[config.mk]
export PLATFORM = ihp-sg13g2
export DESIGN_NAME = bitset_arbiter
export DESIGN_NICKNAME = d
export VERILOG_FILES = /design/src/rtl/bitset_pkg.sv /design/src/rtl/bitset.sv /design/src/rtl/bitset_arbiter.sv
export SDC_FILE = /design/constraint.sdc
export NUM_CORES = 1
export LEC_CHECK = 0
export ABC_AREA = 1
export BUFFER_PORTS_ARGS = -buffer_cell sg13g2_buf_2
export CORE_AREA = 20 20 83 86
export DETAILED_ROUTE_END_ITERATION = 8
export DIE_AREA = 0 0 103 106
export GPL_ROUTABILITY_DRIVEN = 0
export SKIP_LAST_GASP = 1
export SLEW_MARGIN = 5
export SYNTH_ARGS = -nofsm -noshare
export SYNTH_HDL_FRONTEND = slang
export SYNTH_SLANG_ARGS = --single-unit
[constraint.sdc]
create_clock -name clk -period 1.2 [get_ports clk]
set_clock_uncertainty 0.2 [all_clocks]
set_input_delay 0.24 -clock clk [delete_from_list [all_inputs] [get_ports clk]]
set_output_delay 0.24 -clock clk [all_outputs]
set_load 0.005 [all_outputs]
[src/rtl/bitset_pkg.sv]
// Shared widths and FSM state encoding for the bitset arbiter.
package bitset_pkg;

   localparam int WORD_W = 4;
   localparam int IDX_W  = 2;

   typedef enum logic [1:0] {
      ST_IDLE  = 2'd0,
      ST_WRITE = 2'd1,
      ST_SWEEP = 2'd2
   } state_t;

endpackage

[src/rtl/bitset.sv]
// Combinational bit replace: next_word is word with bit 'index' set to 'value'.
module bitset
   import bitset_pkg::*;
(
   input  logic [WORD_W-1:0] word,
   input  logic [IDX_W-1:0]  index,
   input  logic              value,
   output logic [WORD_W-1:0] next_word
);

   // Copy the word, then overwrite the single targeted bit.
   always_comb begin
      next_word        = word;
      next_word[index] = value;
   end

endmodule

[src/rtl/bitset_arbiter.sv]
// Arbitrates single-bit writes from requesters A and B and a four-bit sweep
// onto one held 4-bit word. A/B writes take one WRITE cycle; a sweep walks
// the word LSB to MSB over four SWEEP cycles. done pulses after the last write.
//
// Handshake: a command transfers on a rising edge where valid and ready are
// both high. Ready is only ever raised in IDLE, is a grant (it is never high
// for a requester that is not asking), and at most one ready is high per
// cycle. Inputs are only sampled at that transfer; they are ignored while busy.
module bitset_arbiter
   import bitset_pkg::*;
#(
   parameter logic [WORD_W-1:0] RESET_VAL = 4'b0000
)
(
   input  logic              clk,
   input  logic              rst_n,
   input  logic              a_valid,
   input  logic [IDX_W-1:0]  a_index,
   input  logic              a_value,
   output logic              a_ready,
   input  logic              b_valid,
   input  logic [IDX_W-1:0]  b_index,
   input  logic              b_value,
   output logic              b_ready,
   input  logic              sweep_valid,
   input  logic              sweep_value,
   output logic              sweep_ready,
   output logic [WORD_W-1:0] word_q,
   output logic              busy,
   output logic              done,
   output state_t            fsm_state
);

   localparam logic [IDX_W-1:0] CNT_LAST = IDX_W'(WORD_W - 1);

   state_t              state;
   state_t              state_nxt;
   logic                favour_b;    // round-robin pointer: 1 means B wins a tie
   logic [IDX_W-1:0]    cnt;
   logic [IDX_W-1:0]    cap_index;
   logic                cap_value;
   logic                done_r;
   logic [WORD_W-1:0]   word_r;
   logic [IDX_W-1:0]    bs_index;
   logic [WORD_W-1:0]   bs_next;

   // A sweep walks the counter; a single write uses the captured index.
   assign bs_index = (state == ST_SWEEP) ? cnt : cap_index;

   bitset u_bitset (
      .word      (word_r),
      .index     (bs_index),
      .value     (cap_value),
      .next_word (bs_next)
   );

   // Next-state and grant decode: sweep first, then round-robin between A and B.
   always_comb begin
      state_nxt   = state;
      a_ready     = 1'b0;
      b_ready     = 1'b0;
      sweep_ready = 1'b0;
      case (state)
         ST_IDLE: begin
            if (sweep_valid) begin
               sweep_ready = 1'b1;
               state_nxt   = ST_SWEEP;
            end else if (a_valid && (!favour_b || !b_valid)) begin
               a_ready   = 1'b1;
               state_nxt = ST_WRITE;
            end else if (b_valid) begin
               b_ready   = 1'b1;
               state_nxt = ST_WRITE;
            end
         end
         ST_WRITE: state_nxt = ST_IDLE;
         ST_SWEEP: begin
            if (cnt == CNT_LAST) state_nxt = ST_IDLE;
         end
         default:  state_nxt = ST_IDLE;
      endcase
   end

   // State, capture registers, pointer, counter, held word and done pulse.
   always_ff @(posedge clk or negedge rst_n) begin
      if (!rst_n) begin
         state     <= ST_IDLE;
         favour_b  <= 1'b0;
         cnt       <= '0;
         cap_index <= '0;
         cap_value <= 1'b0;
         done_r    <= 1'b0;
         word_r    <= RESET_VAL;
      end else begin
         state  <= state_nxt;
         done_r <= (state == ST_WRITE) || ((state == ST_SWEEP) && (cnt == CNT_LAST));
         if (sweep_ready) begin
            cap_value <= sweep_value;
            cnt       <= '0;
         end
         if (a_ready) begin
            cap_index <= a_index;
            cap_value <= a_value;
            favour_b  <= 1'b1;
         end
         if (b_ready) begin
            cap_index <= b_index;
            cap_value <= b_value;
            favour_b  <= 1'b0;
         end
         if (state == ST_WRITE) begin
            word_r <= bs_next;
         end
         if (state == ST_SWEEP) begin
            word_r <= bs_next;
            cnt    <= cnt + IDX_W'(1);
         end
      end
   end

   assign word_q    = word_r;
   assign busy      = (state != ST_IDLE);
   assign done      = done_r;
   assign fsm_state = state;

endmodule

==> results.py, run 1 <==
metrics = {
    "worst_setup_path": {
        "rr_endpoint": "word_q[3]",
        "worstPathArrival_ns": 0.81,
        "start_kind": "register",
        "r2r_setup_slack_ns": 0,
        "rr_worst_depth": 10,
        "required_ns": 0.76,
        "path_max_fanout": 3,
        "reg2reg_from": "fsm_state[0]",
        "worstSetupPathType": "register to output pin",
        "crit_path_end_kind": "output pin",
    },
    "global_route": {
        "grt_pass1_wl_mm": 3.97,
        "antenna_found_initial": 0,
        "overflow": 0,
        "grtUsageTotal_pct": 3.41,
        "grt_pass1_vias": 649,
        "grt_max_degree": 9,
    },
    "logic_synthesis": {
        "synthSimpleGateAreaFrac_pct": 33.1,
        "synthTopCellsByArea": "dfrbpq_1 (51%), nand2_1 (18%), nand3_1 (5.1%), inv_1 (4.8%), o21ai_1 (4.4%)",
        "yosysTopAreaCell": "dfrbpq_1",
        "synthXorXnorAreaFrac_pct": 0,
        "synth.top_cell.area_share_pct": 51.4,
        "ys_types": 17,
        "synthCells": 88,
        "yosys_most_used_dff": "dfrbpq_1",
        "syn-mean-instance-area_um2": 14.1,
        "synth.most_common_cell": "nand2_1",
        "synth-seq-cells": 13,
        "yosysWarnings": 1,
        "synth_comb_area_leader": "simple AND/OR/NAND/NOR gates",
        "syn-num-nets": 100,
        "ys_seq_area_share_pct": 51.4,
        "yosys-mux-area-fraction_pct": 0,
        "synthesis.area_um2": 1240,
        "synth-compound-area-share_pct": 8.93,
        "synth_commonest_cells": "nand2_1 (30), dfrbpq_1 (13), inv_1 (11), nand3_1 (7)",
    },
    "flow_run": {
        "drv_cap": 0,
    },
    "hold_path": {
        "hold_start": "b_index[0]",
        "min_path_cells": 3,
        "hp-class": "input port to register",
        "hold-path-endpoint": "cap_index[0]",
    },
    "power_and_ir_drop": {
        "power_w": 0.00175,
        "p_leak_nw": 135,
        "ir_worst_vdd_uv": 10700,
        "power_switching_w": 0.000519,
        "power-per-cell-area_nw_per_um2": 1040,
        "pwr-share-seq_pct": 53.0,
        "p_clk_share_pct": 7.8,
        "p_sw_share_pct": 29.6,
        "combPwrFrac_pct": 39.2,
        "p_int_w": 0.00123,
    },
    "route": {
        "drt_wl_total_mm": 2.54,
        "wl_per_cell_um": 18.5,
        "drcViolationCount": 0,
        "avgViaCountPerCell": 5.05,
        "vias": 692,
        "drt-pass1-iter-count": 4,
        "antenna_left": 0,
        "drtIter0Drc": 34,
    },
    "sta": {
        "slew_violations": 0,
        "relSlewSlack_pct": 94.9,
        "fmax_mhz": 800,
        "period_minus_slack_ns": 1.25,
        "drv_fanout": 0,
        "worst_slew_pin_slew_ns": 0.127,
        "period_share_pct": 104,
        "setup_ws_ns": -0.0497,
        "setup_viol": 4,
        "rsz0062_at_grt": "yes",
        "hold_violations": 0,
    },
    "status": {
        "status": "complete, but fails checks",
        "failed_checks": "setup timing",
    },
    "placed_design": {
        "dpl-instance-area_um2": 1470,
        "dpl.cell_count": 114,
        "portBuffers": 22,
        "place_hpwl_mm": 1.90,
    },
    "clock_tree": {
        "hold_buffers": 0,
        "root_buffer": "buf_2",
        "cts_tree": "done",
        "ctsHtreeMaxLevel": 1,
        "clkLatencyLatePin_ns": 0.17,
        "clkTransAtPathRegs_ns": 0.07,
        "clock_path_buffers": 2,
        "clkSinkCount": 13,
        "cts_buffers": 3,
    },
    "cells_and_area": {
        "utilization_pct": 44.7,
        "drive_gt1_share_pct": 35.8,
        "syn2layout_area_growth_pct": 36.2,
        "nets": 150,
        "stdcell_count": 137,
        "stdcell_area_um2": 1690,
        "antennaDiodeCount": 0,
    },
    "floorplan": {
        "die_w_um": 103,
        "rows": 16,
        "start_util_pct": 32.8,
        "fp.dieArea_um2": 10900,
        "num_io_pins": 23,
        "coreArea_um2": 3770,
        "die_h_um": 106,
        "num_tap_cells": 0,
    },
}
[timing repair]
| action | in CTS | in global routing |
|---|---|---|
| gates resized for setup | 6 | 8 |
| setup endpoints to repair | 3 | 8 |
| cloned | 0 | 0 |
| pin swaps | 2 | 8 |
| setup buffers | 9 | 12 |
[metal layers]
| layer | vias to the layer above | wire (um) | global-route usage (%) |
|---|---|---|---|
| Metal1 | 383 | - | - |
| Metal2 | 294 | 1380 | 9.66 |
| Metal3 | 15 | 1060 | 4.61 |
| Metal4 | 0 | 102 | 0.184 |
| Metal5 | - | 0 | 0 |
[cells by family after synthesis]
kind of cell / Yosys count
simple gates: 50
buf+inv: 14
flops: 13
compound gates: 11
[placed cells by master (no fill, tap or decap), types with 4 or more instances in the layout]
master	Yosys	layout
buf_2	0	30
nand2_1	30	29
buf_1	0	17
dfrbpq_1	13	11
inv_1	11	10
nand3_1	7	7
o21ai_1	6	6
inv_2	3	5
nor2_1	6	4
[through the flow]
stage / hold slack [ns] / worst slack (ns) / TNS, ns
5_1_grt: 0.0669 / -0.143 / -0.772
6_report: 0.0685 / -0.0497 / -0.0983
2_1_floorplan: 0.0711 / 0.185 / 0
3_5_place_dp: 0.0792 / 0.00185 / 0
3_3_place_gp: 0.0761 / 0.0193 / 0
4_1_cts: 0.0649 / -0.0268 / -0.0607
[final cells by class]
type	count	area, um2
Fill cell	250	2090
Sequential cell	13	640
Multi-Input combinational cell	61	537
Timing Repair Buffer	45	392
Inverter	14	85.3
Clock buffer	3	27.2
Clock inverter	1	5.44
[power by group through the flow]
stage / Clock (W) / Combinational, W / Sequential (W)
floorplan: 0 / 0.000336 / 0.000930
global placement: 0 / 0.000514 / 0.000945
detailed placement: 0 / 0.000523 / 0.000949
CTS: 0.000142 / 0.000578 / 0.000935
global route: 0.000160 / 0.000769 / 0.000944
finish: 0.000136 / 0.000687 / 0.000928
[critical path, stage by stage, from the launching register on]
cell	delay [ns]
dfrbpq_2	0.21
nor3_2	0.10
buf_2	0.10
buf_2	0.07
nand2_2	0.05
inv_2	0.03
buf_2	0.07
[state kept, by name, summed over array words and instances, names as in the netlist]
name,cells
cap_index,2
word_q,4
fsm_state,2
done,1
cnt,2
cap_value,1
favour_b,1
[worst max path at each step]
stage / cells after the start / end / start
after floorplan: 8 / word_q[3] / fsm_state[1]
after global placement: 5 / b_ready / sweep_valid
after detailed placement: 5 / b_ready / sweep_valid
after CTS: 4 / b_ready / fsm_state[1]
after global routing: 6 / a_ready / fsm_state[1]
final: 6 / a_ready / fsm_state[1]
No activity file was read; power rests on OpenSTA's default activity.
==> run 2, diff against run 1 <==
ABC_AREA = unset   (was 1)
CTS_CLUSTER_DIAMETER = 30   (was unset)
==> run 2 against run 1 <==
  * Total power up 6.7%
  * Register-to-register slack worse by 0.04 ns
  * Worst setup slack better by 0.011 ns
  * Synthesized cell count fell by 17%
  * Maximum frequency grew 0.92%
  * Via count fell by 7.9%
  * The flow still finishes with violations (setup timing)
  * Non-clock buffer count decreased by 3
  * Largest power group unchanged
  * Routed wire length fell by 0.55%
  * Worst hold slack got worse by 0.037 ns
==> results.py, run 2 <==
metrics = {
    "logic_synthesis": {
        "ys_seq_area_share_pct": 50.8,
        "syn-mean-instance-area_um2": 17.2,
        "yosysTopAreaCell": "dfrbpq_1",
        "ys_types": 22,
        "synth.top_cell.area_share_pct": 50.8,
        "yosys_most_used_dff": "dfrbpq_1",
        "synthCells": 73,
        "synthesis.area_um2": 1250,
        "synth.most_common_cell": "dfrbpq_1",
        "synth_commonest_cells": "dfrbpq_1 (13), mux2_1 (9), inv_1 (8), nand2_1 (6), o21ai_1 (6)",
        "yosysWarnings": 1,
        "synth-seq-cells": 13,
        "synthTopCellsByArea": "dfrbpq_1 (51%), mux2_1 (13%), o21ai_1 (4.3%), nor2b_1 (3.6%), inv_1 (3.5%)",
        "syn-num-nets": 85,
    },
    "worst_setup_path": {
        "worstSetupPathType": "register to register",
        "worstPathArrival_ns": 1.10,
        "required_ns": 1.06,
        "crit_path_end_kind": "register",
        "max_stage_delay_ns": 0.22,
        "crit_path_cell_trace": "buf_8 -> buf_8 -> nand2b_2 -> o21ai_1 -> buf_1 -> nand2_2 -> mux2_1",
        "crit_slowest_cell": "dfrbpq_2",
        "cpMostUsedCell": "buf_8",
        "start_kind": "register",
        "path_max_fanout": 3,
    },
    "cells_and_area": {
        "final_cell_mix": "buf_2 (28), buf_1 (13), dfrbpq_1 (10), inv_1 (8), mux2_1 (8)",
        "syn2layout_area_growth_pct": 36.0,
        "drive_gt1_share_pct": 42.7,
        "stdcell_count": 117,
        "fillCellCount": 245,
        "antennaDiodeCount": 0,
        "final_common_cell": "buf_2",
        "largest_register_ffs": 4,
        "nets": 130,
    },
    "placed_design": {
        "place_hpwl_mm": 1.87,
        "pre_cts_slack_ns": -0.0598,
        "portBuffers": 22,
        "dpl.cell_count": 101,
    },
    "floorplan": {
        "coreArea_um2": 3770,
        "die_h_um": 106,
        "num_tap_cells": 0,
        "die_w_um": 103,
        "rows": 16,
        "start_util_pct": 33.2,
        "fp.dieArea_um2": 10900,
        "num_io_pins": 23,
    },
    "power_and_ir_drop": {
        "p_clk_share_pct": 7.4,
        "combPwrFrac_pct": 40.3,
        "p_int_w": 0.00138,
        "pwr-share-seq_pct": 52.3,
        "power_switching_w": 0.000490,
        "p_sw_share_pct": 26.2,
        "ir_worst_vdd_uv": 8840,
        "power-per-cell-area_nw_per_um2": 1100,
        "p_leak_nw": 138,
    },
    "global_route": {
        "grt_pass1_vias": 635,
        "use_metal3_pct": 5.23,
        "grt_max_degree": 9,
        "grt_busiest_layer": "Metal2",
        "overflow": 0,
        "grt_use_metal4_pct": 0,
        "metal2_usage_pct": 8.78,
        "grtUsageTotal_pct": 3.37,
        "grt_pass1_wl_mm": 3.99,
        "antenna_found_initial": 0,
    },
    "route": {
        "drtIter0Drc": 26,
        "wl_per_cell_um": 21.6,
        "drt_wl_total_mm": 2.53,
        "vias": 637,
        "drcViolationCount": 0,
        "antenna_left": 0,
        "avgViaCountPerCell": 5.44,
        "drt-pass1-iter-count": 4,
    },
    "sta": {
        "setup_viol": 7,
        "period_share_pct": 103,
        "drv_fanout": 0,
        "setup_ws_ns": -0.0382,
        "relSlewSlack_pct": 93.8,
        "worst_slew_pin_slew_ns": 0.156,
        "rsz0062_at_grt": "yes",
        "period_minus_slack_ns": 1.24,
        "slew_violations": 0,
        "fmax_mhz": 808,
        "hold_violations": 0,
    },
    "clock_tree": {
        "clock_path_buffers": 2,
        "clkTransAtPathRegs_ns": 0.07,
        "root_buffer": "buf_2",
        "cts_tree": "done",
        "cts_buffers": 3,
        "clkSinkCount": 13,
        "ctsHtreeMaxLevel": 1,
        "clkLatencyLatePin_ns": 0.17,
    },
    "status": {
        "status": "complete, but fails checks",
        "failed_checks": "setup timing",
    },
    "hold_path": {
        "hp-class": "input port to register",
    },
    "flow_run": {
        "drv_cap": 0,
    },
}
[run 2: cell types whose count changed in the layout (fill, tap and decap cells not counted), sizes merged, moves of 2 or more]
cell / before / now
and2: 0 / 4
inv: 15 / 10
nand4: 0 / 2
mux2: 0 / 9
nand3: 7 / 1
nor2b: 0 / 5
buf: 48 / 45
nand2: 32 / 6
nor2: 7 / 5
[run 2: path summary, 6_finish.rpt]
| path | from | end | slack [ns] | depth (start not counted) |
|---|---|---|---|---|
| max in group asynchronous | rst_n | cap_index[1] | 0.51 | 2 |
| max reg2reg | fsm_state[0] | word_q[3] | -0.04 | 7 |
| max | fsm_state[0] | word_q[3] | -0.04 | 7 |
| min reg2reg | word_q[1] | word_q[1] | 0.13 | 1 |
| min | b_index[0] | cap_index[0] | 0.03 | 3 |
| min in group asynchronous | rst_n | favour_b | 0.09 | 1 |
[run 2: layout make-up]
class                   count  area (um2)  share of cell area, %
clock buffers               3        27.2                   1.60
clock inverters             1        5.44                  0.319
inverters                   9        52.6                   3.09
multi-input cells          49         572                   33.5
flip-flops and latches     13         642                   37.7
repair buffers             42         406                   23.8
[run 2: logic make-up after synthesis]
group | share of synthesized area (%)
AOI/OAI and AO/OA | 9.69
muxes | 13.0
and+or+nand+nor | 20.0
buffers and inverters | 6.51
DFF | 50.8
[run 2: metrics by stage]
stage	total power, W	util, %	hold slack (ns)	TNS, ns	area, um2
final	0.00187	45.2	0.0313	-0.135	1710
after global routing	0.00199	45.2	0.0254	-0.724	1710
after CTS	0.00179	43.3	0.0201	-0.106	1630
after detailed placement	0.00157	39.3	0.111	-0.152	1480
after global placement	0.00156	39.3	0.108	-0.0140	1480
after floorplan	0.00138	-	0.0994	-0.0119	1260
[run 2: timing repair]
action | CTS | global route
gates cloned | 0 | 0
endpoints found under the setup margin | 3 | 11
hold buffers | 0 | 0
setup buffers | 11 | 2
gates resized for setup | 8 | 14
pin swaps | 2 | 2
[run 2: metal layers]
layer   vias up  part of all wire, %  wire, um
Metal3       12                   45      1140
Metal2      283                   54      1370
Metal1      342                    -         -
Metal5        -                    0         0
Metal4        0                 0.59        15
[run 2: power groups by stage]
stage / Clock (W) / Combinational [W] / Sequential [W]
after floorplan: 0 / 0.000414 / 0.000962
after global placement: 0 / 0.000572 / 0.000991
after detailed placement: 0 / 0.000581 / 0.000991
after CTS: 0.000145 / 0.000677 / 0.000971
after global routing: 0.000163 / 0.000828 / 0.00100
final: 0.000138 / 0.000754 / 0.000976
[run 2: critical path: cells and delay by family (launching register included)]
kind	cells	cell delay [ns]
buffers and inverters	3	0.26
flip-flops	1	0.22
AO/OA/AOI/OAI	1	0.14
multiplexers	1	0.13
AND/OR/NAND/NOR	2	0.18
==> run 3, diff against run 2 <==
CORE_AREA = 22 22 85 88   (was 20 20 83 86)
DIE_AREA = 0 0 107 110   (was 0 0 103 106)
MAX_ROUTING_LAYER = Metal4   (was unset)
SLEW_MARGIN = 20   (was 5)
==> run 3 against run 2 <==
  * The flow still finishes with violations (setup timing)
  * Clock power up 4%
  * Utilization decreased by 4.2 points
  * Register-to-register slack improved by 0.03 ns
  * Worst setup slack lost 0.036 ns
  * Largest power group unchanged
  * Highest routed layer unchanged
==> results.py, run 3 (synthesized netlist as in run 2, its figures left out) <==
metrics = {
    "status": {
        "status": "complete, but fails checks",
        "failed_checks": "setup timing",
    },
    "worst_setup_path": {
        "cpMostUsedCell": "buf_2",
        "worstSetupPathType": "register to output pin",
        "crit_path_end_kind": "output pin",
        "max_stage_delay_ns": 0.22,
        "crit_path_cell_trace": "nor2_2 -> nand4_1 -> inv_2 -> buf_2 -> buf_2",
        "reg2reg_from": "fsm_state[1]",
        "rr_endpoint": "cap_value",
        "cp_num_buf_inv": 3,
        "crit_slowest_cell": "dfrbpq_2",
        "path_max_fanout": 3,
        "cp_top_family": "simple AND/OR/NAND/NOR gates",
        "start_kind": "register",
        "required_ns": 0.76,
        "rr_worst_depth": 6,
        "r2r_setup_slack_ns": -0.01,
        "worstPathArrival_ns": 0.83,
    },
    "global_route": {
        "grt_pass1_wl_mm": 3.97,
        "grt_max_degree": 9,
        "grtUsageTotal_pct": 4.28,
        "grt_pass1_vias": 655,
        "antenna_found_initial": 0,
        "overflow": 0,
    },
    "cells_and_area": {
        "final_cell_mix": "buf_2 (28), buf_1 (18), dfrbpq_1 (10), mux2_1 (9), inv_1 (7)",
        "register_area_um2": 642,
        "drive_gt1_share_pct": 33.6,
        "multi_input_area_um2": 543,
        "utilization_pct": 41.0,
        "nets": 132,
        "largest_register_ffs": 4,
        "syn2layout_area_growth_pct": 32.1,
        "final_common_cell": "buf_2",
        "fillCellCount": 267,
        "antennaDiodeCount": 0,
        "stdcell_area_um2": 1660,
    },
    "sta": {
        "rsz0062_at_grt": "yes",
        "worst_slew_pin_slew_ns": 0.157,
        "period_minus_slack_ns": 1.27,
        "hold_violations": 0,
        "relSlewSlack_pct": 93.8,
        "fmax_mhz": 785,
        "slew_violations": 0,
        "setup_ws_ns": -0.0744,
        "period_share_pct": 106,
        "setup_viol": 4,
        "drv_fanout": 0,
        "hold_ws_ns": 0.0282,
    },
    "hold_path": {
        "hp-class": "input port to register",
        "hold-path-endpoint": "cap_index[0]",
        "min_path_cells": 3,
        "hold_start": "b_index[0]",
    },
    "route": {
        "avgViaCountPerCell": 5.10,
        "wl_per_cell_um": 20.8,
        "drtIter0Drc": 23,
        "vias": 607,
        "drcViolationCount": 0,
        "drt-pass1-iter-count": 4,
        "antenna_left": 0,
        "drt_wl_total_mm": 2.47,
    },
    "clock_tree": {
        "clkLatencyLatePin_ns": 0.18,
        "cts_tree": "done",
        "ctsHtreeMaxLevel": 1,
        "clock_path_buffers": 2,
        "hold_buffers": 0,
        "clkSinkCount": 13,
        "root_buffer": "buf_2",
        "cts_buffers": 3,
        "clkTransAtPathRegs_ns": 0.08,
    },
    "floorplan": {
        "start_util_pct": 31.0,
        "die_w_um": 107,
        "rows": 17,
        "num_io_pins": 23,
        "fp.dieArea_um2": 11800,
        "coreArea_um2": 4040,
        "num_tap_cells": 0,
        "die_h_um": 110,
    },
    "power_and_ir_drop": {
        "p_leak_nw": 154,
        "power-per-cell-area_nw_per_um2": 1080,
        "ir_worst_vdd_uv": 5400,
    },
    "placed_design": {
        "portBuffers": 22,
        "dpl-instance-area_um2": 1510,
        "place_hpwl_mm": 1.95,
    },
    "flow_run": {
        "drv_cap": 0,
    },
}
-- run 3: power by group --
part	total, W	internal (W)	switching, W
logic	0.000669	0.000394	0.000274
registers	0.000970	0.000872	0.0000976
clock network	0.000143	0.0000529	0.0000904
-- run 3: worst max-delay path by stage --
stage,startpoint,endpoint,slack [ns],depth (start not counted)
4_1_cts,fsm_state[1],a_ready,-0.04,5
3_3_place_gp,sweep_valid,cap_value,-0.05,6
2_1_floorplan,fsm_state[1],cap_value,-0.01,6
6_report,fsm_state[1],a_ready,-0.07,5
5_1_grt,fsm_state[1],a_ready,-0.16,5
3_5_place_dp,sweep_valid,cap_value,-0.03,6
-- run 3: worst min-delay path: stages --
cell and delay (ns):
buf_2 0.06, nand2_1 0.03, o21ai_1 0.04
-- run 3: what timing repair did --
item | in CTS | in global routing
setup buffers | 11 | 3
hold endpoints to repair | 0 | 0
endpoints found under the setup margin | 3 | 11
pin swaps | 3 | 4
gates resized for setup | 7 | 4
-- run 3: final cells by class --
class | instances | area share (%)
sequential | 13 | 38.8
multi-input combinational | 49 | 32.7
timing repair buffer | 44 | 23.0
inverter | 9 | 3.50
clock buffer | 3 | 1.64
clock inverter | 1 | 0.329
-- run 3: metal layers --
| metal | vias to the layer above | wire length (um) | part of all wire, % | GRT usage [%] |
|---|---|---|---|---|
| Metal2 | 257 | 1370 | 55 | 7.84 |
| Metal4 | 0 | 17 | 0.69 | 0 |
| Metal5 | - | 0 | 0 | - |
| Metal3 | 6 | 1090 | 44 | 4.84 |
| Metal1 | 344 | - | - | - |
-- run 3: metrics by stage --
step	setup WS, ns	setup TNS [ns]	cells	total power [W]
finish	-0.0744	-0.141	119	0.00178
global route	-0.158	-0.748	119	0.00189
CTS	-0.0407	-0.119	119	0.00177
detailed placement	-0.0342	-0.0694	104	0.00158
global placement	-0.0461	-0.0838	104	0.00157
floorplan	-0.0119	-0.0119	73	0.00138
